[src/rtl/uart_tx_fifo.sv]
// uart_tx_fifo: byte FIFO decoupling a bursty producer from uart_transmitter's valid/ready drain.
//   clk_i        system clock, all state on rising edge
//   nrst_i       synchronous active-low reset, clears both pointers
//   in_valid_i   producer offers in_data_i
//   in_data_i    byte to enqueue
//   in_ready_o   byte accepted this cycle (low while full or in reset)
//   out_valid_o  head byte available on out_data_o
//   out_data_o   head byte (combinational read)
//   out_ready_i  consumer takes the head this cycle
//   count_o      stored entries, 0..DEPTH
//   empty_o      count_o == 0
//   full_o       count_o == DEPTH
// Optional UART_TX_FIFO_BYPASS_EN: when empty, in_* cuts straight through to out_*.
module uart_tx_fifo #(
  parameter int DEPTH = 16,
  localparam int AW = $clog2(DEPTH)
) (
  input  logic          clk_i,
  input  logic          nrst_i,
  input  logic          in_valid_i,
  input  logic [7:0]    in_data_i,
  output logic          in_ready_o,
  output logic          out_valid_o,
  output logic [7:0]    out_data_o,
  input  logic          out_ready_i,
  output logic [AW:0]   count_o,
  output logic          empty_o,
  output logic          full_o
);
  logic [7:0]  mem_q [DEPTH];
  logic [AW:0] wr_ptr_q, wr_ptr_d, rd_ptr_q, rd_ptr_d;
  logic        push, pop, cut;
  always_comb begin
    empty_o    = wr_ptr_q == rd_ptr_q;
    full_o     = (wr_ptr_q[AW-1:0] == rd_ptr_q[AW-1:0]) && (wr_ptr_q[AW] != rd_ptr_q[AW]);
    count_o    = wr_ptr_q - rd_ptr_q;
    in_ready_o = nrst_i & ~full_o;
`ifdef UART_TX_FIFO_BYPASS_EN
    out_valid_o = empty_o ? in_valid_i : 1'b1;
    out_data_o  = empty_o ? in_data_i : mem_q[rd_ptr_q[AW-1:0]];
    // a byte consumed straight through an empty FIFO is never stored
    cut         = empty_o & in_valid_i & out_ready_i;
`else
    out_valid_o = ~empty_o;
    out_data_o  = mem_q[rd_ptr_q[AW-1:0]];
    cut         = 1'b0;
`endif
    push     = in_valid_i & in_ready_o & ~cut;
    pop      = out_valid_o & out_ready_i & ~empty_o;
    wr_ptr_d = wr_ptr_q + {{AW{1'b0}}, push};
    rd_ptr_d = rd_ptr_q + {{AW{1'b0}}, pop};
  end
  always_ff @(posedge clk_i) begin
    if (!nrst_i) begin
      wr_ptr_q <= '0;
      rd_ptr_q <= '0;
    end else begin
      wr_ptr_q <= wr_ptr_d;
      rd_ptr_q <= rd_ptr_d;
    end
  end
  always_ff @(posedge clk_i) begin
    if (push) mem_q[wr_ptr_q[AW-1:0]] <= in_data_i;
  end
endmodule

[config.mk]
export PLATFORM = ihp-sg13g2
export DESIGN_NAME = uart_tx_fifo
export DESIGN_NICKNAME = d
export VERILOG_FILES = /design/src/rtl/uart_tx_fifo.sv
export SDC_FILE = /design/constraint.sdc
export NUM_CORES = 1
export LEC_CHECK = 0
export ABC_AREA = 1
export BUFFER_PORTS_ARGS = -buffer_cell sg13g2_buf_4
export CELL_PAD_IN_SITES_DETAIL_PLACEMENT = 0
export CELL_PAD_IN_SITES_GLOBAL_PLACEMENT = 1
export CORE_AREA = 20 20 179 198
export CTS_BUF_LIST = sg13g2_buf_8
export CTS_CLUSTER_DIAMETER = 150
export DETAILED_ROUTE_END_ITERATION = 10
export DIE_AREA = 0 0 199 218
export PLACE_DENSITY = 0.75
export SYNTH_ARGS = -nofsm -noshare
export SYNTH_HDL_FRONTEND = slang
export SYNTH_SLANG_ARGS = --single-unit
[constraint.sdc]
create_clock -name clk_i -period 1.2 [get_ports clk_i]
set_input_delay 0.12 -clock clk_i [delete_from_list [all_inputs] [get_ports clk_i]]
set_output_delay 0.12 -clock clk_i [all_outputs]
set_load 0.02 [all_outputs]
==> flow_summary.ini, run 1 <==
[yosys]
synthTopCellsByArea = dfrbpq_1, o21ai_1, nand2_1
synth-seq-area-share = 0.5471
syn_area_sq_mm = 0.01236
synth_top_cell_by_area = dfrbpq_1
syn_area_per_cell_sq_um = 15.56
ys_seq_elements = 138
synth_top_cell_area_share = 0.5471
ys_warn_count = 1
synth_ff_type = dfrbpq_1
yosysMostFrequentCell = o21ai_1
synth_cell_types = 24
syn-instance-count = 794
synthTopCellsByCount = o21ai_1, nand2_1, dfrbpq_1

[finish]
n_antenna_cell = 0
nNetsFinal = 1143
fin_util = 0.6439
syn_to_final_growth_pct = 43.54
layout-drive-gt1-share = 0.2546
final_area_sq_mm = 0.01774

[timing]
finalSetupViolCount = 150
grt_setup_unrepaired = yes
fmax_mhz = 655.4
setup_slack_ns = -0.3257
maxSlewViolCount = 0
hold_viol = 0
period_minus_slack_ns = 1.526
tns_ns = -30.77
tightest_slew_ns = 0.3492
drv_fanout = 1
skew_ns = 0.006551
relSlewSlack = 0.8607
period_share = 1.271

[place]
dp_hpwl_microns = 20700
routabilityCongestion = 0.4810
placed_area_sq_mm = 0.01497
io_buffers = 28

[drt]
routed_wl_microns = 28210
drtIter0Drc = 290
post-route-drc-count = 0
drt-metal2-wl_microns = 15020
top_layer = Metal4
vias = 6287
ant_nets = 0
routed_via_density = 5.520
routed-wl-metal4_microns = 1047
first_pass_iters = 5
wl_metal3_microns = 12140
post_drt_wl_per_cell_microns = 24.77

[power]
p_per_area_mw_per_mm2 = 696.6
p_leak_uw = 0.7485
peakVddDrop_mv = 31.96

[die]
rows = 46
core_sq_mm = 0.02754
dieArea_sq_mm = 0.04338
die_x_microns = 199
boundaryPins = 29
tap_cells = 0
initial_core_util = 0.4486
dieHeight_microns = 218

[run_status]
violations = fanout limit, setup timing
status = complete, but fails checks

[clocking]
htreeDepth = 5
clkTransAtPathRegs_ns = 0.02
cts_buffers = 49
clock_path_buffers = 3
cts_tree = built
cts.sinks = 138
clock_latency_ns = 0.31
root_buffer = buf_8

[global_route]
grt_max_degree = 17
overflow = 0
grt_antenna_before_repair = 0
grt_pass1_vias = 6473
track_usage = 0.08783
grt_pass1_wl_microns = 43150

[hold_path]
hold_class = input port to register

[worst_setup_path]
cp-end-kind = output port
crit_required_ns = 1.08
critPathKind = register to output port
cp.arrival_ns = 1.41
cp-start-kind = register
path_max_fanout = 7

[flow_run]
max_cap_viol_count = 0
[state kept, by name (all words and copies together) (netlist names)]
name	count
mem_q	128
rd_ptr_q	5
wr_ptr_q	5
[cell type report]
class | instances | area (sq um)
Multi-Input combinational cell | 533 | 4939
Inverter | 65 | 386.5
Timing Repair Buffer | 206 | 3431
Tie cell | 138 | 1002
Clock buffer | 49 | 1156
Sequential cell | 138 | 6768
Fill cell | 1391 | 9807
Clock inverter | 10 | 54.43
[per-layer routing]
| metal | global-route usage | up-vias |
|---|---|---|
| Metal5 | 0 | - |
| Metal4 | 0.002030 | 0 |
| Metal3 | 0.1392 | 163 |
| Metal2 | 0.2184 | 2836 |
| Metal1 | - | 3288 |
[metrics by stage]
| stage | instances | hold slack [ns] | worst slack (ns) | power (uW) |
|---|---|---|---|---|
| 2_1_floorplan | 931 | 0.2059 | -0.06915 | 7128 |
| 3_5_place_dp | 1047 | 0.2797 | -0.1741 | 7621 |
| 4_1_cts | 1135 | 0.01365 | -0.3388 | 12320 |
| 6_report | 1139 | 0.02337 | -0.3257 | 12360 |
| 3_3_place_gp | 1047 | 0.2760 | -0.1571 | 7607 |
| 5_1_grt | 1139 | 0.02128 | -0.4394 | 12740 |
[cells in the final DEF (no fill, tap or decap), types with 3 or more instances in the layout]
| master | netlist | routed |
|---|---|---|
| a21oi_1 | 57 | 41 |
| a21oi_2 | 0 | 16 |
| a22oi_1 | 6 | 6 |
| and2_1 | 7 | 5 |
| buf_1 | 33 | 58 |
| buf_16 | 0 | 11 |
| buf_2 | 3 | 26 |
| buf_4 | 19 | 33 |
| buf_8 | 2 | 121 |
| dfrbpq_1 | 138 | 134 |
| dfrbpq_2 | 0 | 4 |
| dlygate4sd3_1 | 0 | 6 |
| inv_1 | 65 | 69 |
| inv_4 | 0 | 3 |
| nand2_1 | 167 | 133 |
| nand2_2 | 17 | 51 |
| nand3_1 | 50 | 50 |
| nand3b_1 | 3 | 3 |
| nor2_1 | 19 | 14 |
| nor2_2 | 1 | 6 |
| nor3_2 | 4 | 10 |
| o21ai_1 | 180 | 180 |
| tiehi | 1 | 138 |
| xnor2_1 | 8 | 8 |
[power breakdown]
group	switching [uW]	internal, uW
sequential	77.7	6480
combinational	672	582
clock	1530	3010
[critical path, stage by stage (launching register included)]
cell	delay (ns)
dfrbpq_2	0.19
buf_8	0.08
inv_4	0.04
buf_8	0.09
buf_8	0.08
a21oi_2	0.03
o21ai_1	0.05
nand3_1	0.13
and2_1	0.10
a22oi_1	0.15
buf_4	0.15
[cells by family (layout without fill, tap and decap cells)]
kind of cell	count (synthesis)	count (layout)	share of synthesized area
other cells	1	138	0.0005874
flops	138	138	0.5471
buf+inv	122	330	0.07636
simple gates	281	281	0.1861
compound gates	243	243	0.1793
xor+xnor	9	9	0.01057
[what timing repair did]
item,CTS,global route
pin swaps,36,31
hold buffers,6,0
hold endpoints to repair,8,0
setup endpoints to repair,150,154
gates resized for setup,117,72
setup buffers,23,9
[final timing paths]
path | start | endpoint | slack [ns] | cells after the start
setup / recovery | rd_ptr_q[0]$_SDFF_PN0_ | out_data_o[0] | -0.33 | 10
hold / removal | in_data_i[0] | mem_q[5][0]$_DFFE_PP_ | 0.02 | 3
setup reg to reg | rd_ptr_q[2]$_SDFF_PN0_ | mem_q[7][5]$_DFFE_PP_ | -0.31 | 12
hold reg to reg | mem_q[7][7]$_DFFE_PP_ | mem_q[7][7]$_DFFE_PP_ | 0.29 | 2
No activity file was read; power rests on OpenSTA's default activity.
==> run 2: changes to the inputs <==
- BUFFER_PORTS_ARGS: -buffer_cell sg13g2_buf_4 -> unset
- CORE_AREA: 20 20 179 198 -> 20 20 178 196
- DIE_AREA: 0 0 199 218 -> 0 0 198 216
- DONT_BUFFER_PORTS: unset -> 1
- PLACE_DENSITY: 0.75 -> 0.74
==> run 2 against run 1 <==
The flow still finishes with violations (fanout limit, setup timing). Setup slack better by 0.049 ns. First-iteration DRC count down 1.7%. Clock power about the same. Total power down 1.7%. Combinational power down 15%. Via count down 2.9%. Register-to-register slack better by 0.03 ns. Critical endpoint is now mem_q[1][2]$_DFFE_PP_. Highest routed layer is now Metal5.
==> flow_summary.ini, run 2 (synthesized netlist as in run 1, its figures left out) <==
[clocking]
clock_latency_ns = 0.31
cts.sinks = 138
cts_buffers = 49
root_buffer = buf_8
cts_tree = built
clkTransAtPathRegs_ns = 0.03
htreeDepth = 5
clock_path_buffers = 3

[place]
routabilityCongestion = 0.4900
io_buffers = 0
dp_hpwl_microns = 19790
placed_area_sq_mm = 0.01450

[global_route]
grt_antenna_before_repair = 0
track_usage = 0.08360
grt_pass1_wl_microns = 41640
overflow = 0
grt_max_degree = 17
grt_pass1_vias = 6419

[timing]
relSlewSlack = 0.8890
maxSlewViolCount = 0
hold_viol = 0
period_share = 1.231
tightest_slew_ns = 0.2782
tns_ns = -29.55
fmax_mhz = 677.2
worst_hold_slack_ns = 0.02588
grt_setup_unrepaired = yes
period_minus_slack_ns = 1.477
finalSetupViolCount = 151
setup_slack_ns = -0.2767
skew_ns = 0.01126
drv_fanout = 1

[worst_setup_path]
cp-start-kind = register
path_max_fanout = 8
regToRegSetupSlack_ns = -0.28
startpoint = rd_ptr_q[2]$_SDFF_PN0_
cp.arrival_ns = 1.64
cp-end-kind = register
crit_required_ns = 1.36
r2r_cells = 12
worstReg2RegEnd = mem_q[1][2]$_DFFE_PP_
rr_startpoint = rd_ptr_q[2]$_SDFF_PN0_
critPathKind = register to register
crit_end = mem_q[1][2]$_DFFE_PP_

[drt]
routed_wl_microns = 26670
routed_via_density = 5.502
vias = 6102
post-route-drc-count = 0
first_pass_iters = 4
post_drt_wl_per_cell_microns = 24.05
ant_nets = 0
drtIter0Drc = 285

[hold_path]
worstHoldStart = in_data_i[0]
hold_class = input port to register

[power]
p_per_area_mw_per_mm2 = 707.8
peakVddDrop_mv = 14.20
p_leak_uw = 0.7217

[die]
tap_cells = 0
initial_core_util = 0.4614
dieHeight_microns = 216
core_sq_mm = 0.02678
rows = 45
boundaryPins = 29
dieArea_sq_mm = 0.04277
die_x_microns = 198

[flow_run]
max_cap_viol_count = 0

[run_status]
violations = fanout limit, setup timing
status = complete, but fails checks

[finish]
final_area_sq_mm = 0.01716
n_antenna_cell = 0
layout-drive-gt1-share = 0.2335
syn_to_final_growth_pct = 38.90
final_cell_mix = o21ai_1, tiehi, nand2_1, dfrbpq_1, buf_8
largest_reg_flops = 128
nNetsFinal = 1113
fin_util = 0.6409
mostFrequentLayoutCell = o21ai_1
run 2: worst min path at each step:
stage | endpoint | slack (ns) | depth (start not counted)
after detailed placement | wr_ptr_q[4]$_SDFF_PN0_ | 0.22 | 2
after floorplan | rd_ptr_q[4]$_SDFF_PN0_ | 0.21 | 2
after CTS | mem_q[1][0]$_DFFE_PP_ | 0.01 | 2
after global routing | mem_q[1][0]$_DFFE_PP_ | 0.01 | 2
after global placement | wr_ptr_q[4]$_SDFF_PN0_ | 0.21 | 2
final | mem_q[5][0]$_DFFE_PP_ | 0.03 | 2
run 2: what timing repair did:
item	CTS	global route
setup buffers	11	13
hold buffers	8	0
gates resized for setup	100	80
endpoints found under the setup margin	149	152
endpoints found under the hold margin	10	0
pin swaps	30	32
run 2: power by group:
part	switching, uW	total [uW]	internal (uW)
combinational	607	1060	451
clock	1520	4530	3010
sequential	78.3	6560	6480
total	2210	12100	9940
run 2: metal layers:
layer,part of all wire,global-route usage,wire [microns]
Metal2,0.54,0.2055,14460
Metal3,0.43,0.1350,11450
Metal4,0.028,0.001018,749
Metal5,0.00011,0,3
run 2: worst max-delay path, cell delays in order (launching register included):
cell	delay (ns)
dfrbpq_2	0.19
buf_1	0.08
xnor2_1	0.12
nand2_2	0.05
nor2_2	0.04
nand2_2	0.03
nand3_1	0.11
buf_8	0.12
buf_8	0.07
nor3_2	0.17
nand2_2	0.15
buf_8	0.12
o21ai_1	0.09
run 2: cell type report:
class                           count  area, sq um
Timing Repair Buffer              176         2918
Clock buffer                       49         1156
Tie cell                          138         1002
Clock inverter                     10        54.43
Sequential cell                   138         6768
Multi-Input combinational cell    533         4884
Inverter                           65        381.0
Fill cell                        1392         9618
run 2: per-stage QoR:
step                      instances  setup slack [ns]  total power, uW
after floorplan                 931          -0.06915             7128
after global placement         1025           -0.1451             7446
after detailed placement       1025           -0.1693             7467
after CTS                      1101           -0.3074            12140
after global routing           1109           -0.4051            12550
final                          1109           -0.2767            12150
==> run 3: changes to the inputs <==
- CORE_AREA: 20 20 178 196 -> 20 20 179 198
- CTS_BUF_LIST: sg13g2_buf_8 -> unset
- DIE_AREA: 0 0 198 216 -> 0 0 199 218
- MAX_ROUTING_LAYER: unset -> Metal4
- PLACE_DENSITY: 0.74 -> 0.73
- SKIP_LAST_GASP: unset -> 1
==> run 3 against run 2 <==
Global-route usage rose by 3.4 points. Setup slack got worse by 0.11 ns. First-iteration DRC count fell by 3.9%. Sequential power barely moved. The run still ends with fanout limit, setup timing unresolved. Cell count rose by 2.4%.
==> flow_summary.ini, run 3 (synthesized netlist as in run 1, its figures left out) <==
[place]
io_buffers = 0
routabilityCongestion = 0.5771
placed_area_sq_mm = 0.01461
dp_hpwl_microns = 20250

[timing]
period_share = 1.319
relSlewSlack = 0.8719
finalSetupViolCount = 154
tns_ns = -42.84
fmax_mhz = 631.7
setup_slack_ns = -0.3830
worst_hold_slack_ns = 0.03533
tightest_slew_ns = 0.3212
drv_fanout = 1
maxSlewViolCount = 0
hold_viol = 0
skew_ns = 0.006805
grt_setup_unrepaired = yes
period_minus_slack_ns = 1.583

[finish]
nNetsFinal = 1140
final_area_sq_mm = 0.01779
final_cell_mix = o21ai_1, nand2_1, tiehi, dfrbpq_1, buf_8
n_antenna_cell = 0
mostFrequentLayoutCell = o21ai_1
largest_reg_flops = 128
layout-drive-gt1-share = 0.2377
syn_to_final_growth_pct = 43.98
fill_cells = 1356

[drt]
first_pass_iters = 4
post-route-drc-count = 0
post_drt_wl_per_cell_microns = 24.46
routed_via_density = 5.622
ant_nets = 0
drtIter0Drc = 274
vias = 6387
routed_wl_microns = 27790

[power]
p_comb_frac = 0.087
clockPowerShare = 0.423
p_per_area_mw_per_mm2 = 752.4
power.switching_uw = 2413
seq_power_share = 0.490
peakVddDrop_mv = 17.64
internal_power_uw = 10970
p_leak_uw = 0.7518
switching_share = 0.1803

[hold_path]
worstHoldStart = in_data_i[7]
hold_depth = 2
hold_class = input port to register
hold_end = mem_q[5][7]$_DFFE_PP_

[die]
die_x_microns = 199
tap_cells = 0
initial_core_util = 0.4486
boundaryPins = 29
rows = 46
core_sq_mm = 0.02754
dieHeight_microns = 218
dieArea_sq_mm = 0.04338

[worst_setup_path]
r2r_cells = 13
cp-start-kind = register
critPathKind = register to output port
regToRegSetupSlack_ns = -0.36
cp-end-kind = output port
cp.arrival_ns = 1.46
crit_required_ns = 1.08
path_max_fanout = 7
worstReg2RegEnd = mem_q[3][6]$_DFFE_PP_
rr_startpoint = rd_ptr_q[0]$_SDFF_PN0_

[clocking]
cts_buffers = 49
root_buffer = buf_8
clock_path_buffers = 3
clkTransAtPathRegs_ns = 0.03
clock_latency_ns = 0.37
cts.sinks = 138
cts_tree = built
htreeDepth = 5

[run_status]
violations = fanout limit, setup timing
status = complete, but fails checks

[global_route]
overflow = 0
grt_max_degree = 17
grt_antenna_before_repair = 0
grt_pass1_vias = 6351
track_usage = 0.1174
grt_pass1_wl_microns = 42070

[flow_run]
max_cap_viol_count = 0
run 3: per-layer routing:
metal	up-vias	wire length (microns)	track usage
Metal5	-	0	-
Metal4	0	876	0
Metal2	2946	15240	0.2163
Metal1	3288	-	-
Metal3	153	11670	0.1321
run 3: cell type report:
class / count / area, sq um / share of cell area
clock inverters: 10 / 54.43 / 0.003060
flip-flops and latches: 138 / 6766 / 0.3803
repair buffers: 203 / 3173 / 0.1784
inverters: 65 / 391.9 / 0.02203
multi-input cells: 533 / 4899 / 0.2754
clock buffers: 49 / 1504 / 0.08455
tie cells: 138 / 1002 / 0.05630
run 3: worst max-delay path by stage:
stage,end,start,slack (ns)
after detailed placement,out_data_o[6],rd_ptr_q[0]$_SDFF_PN0_,-0.22
after floorplan,mem_q[7][7]$_DFFE_PP_,wr_ptr_q[1]$_SDFF_PN0_,-0.07
after CTS,out_data_o[4],rd_ptr_q[2]$_SDFF_PN0_,-0.37
after global placement,out_data_o[6],rd_ptr_q[0]$_SDFF_PN0_,-0.23
final,out_data_o[3],rd_ptr_q[2]$_SDFF_PN0_,-0.38
after global routing,out_data_o[3],rd_ptr_q[2]$_SDFF_PN0_,-0.50
run 3: timing repair:
action / CTS / global route
endpoints found under the hold margin: 20 / 0
gates resized for setup: 69 / 108
setup buffers: 21 / 30
setup endpoints to repair: 149 / 155
pin swaps: 27 / 32
hold buffers: 10 / 0
run 3: critical path, cell delays in order, from the launching register on:
cell      delay, ns
dfrbpq_2       0.19
buf_8          0.09
buf_16         0.07
buf_16         0.07
buf_1          0.07
buf_1          0.07
a21oi_1        0.06
a21oi_1        0.07
a22oi_1        0.10
o21ai_1        0.17
buf_8          0.13
run 3: power by group through the flow:
stage                     Clock, uW  Combinational [uW]  Sequential [uW]
final                          5670                1160             6560
after global routing           5950                1270             6570
after CTS                      5710                1040             6550
after detailed placement          0                 927             6600
after global placement            0                 914             6600
after floorplan                   0                 553             6580
run 3: per-stage QoR:
stage	total power [uW]	util	std cells	setup WS, ns
after global routing	13790	0.6459	1136	-0.5043
final	13380	0.6459	1136	-0.3830
after CTS	13310	0.6138	1112	-0.3728
after floorplan	7128	-	931	-0.06915
after detailed placement	7528	0.5305	1029	-0.2220
after global placement	7512	0.5305	1029	-0.2345
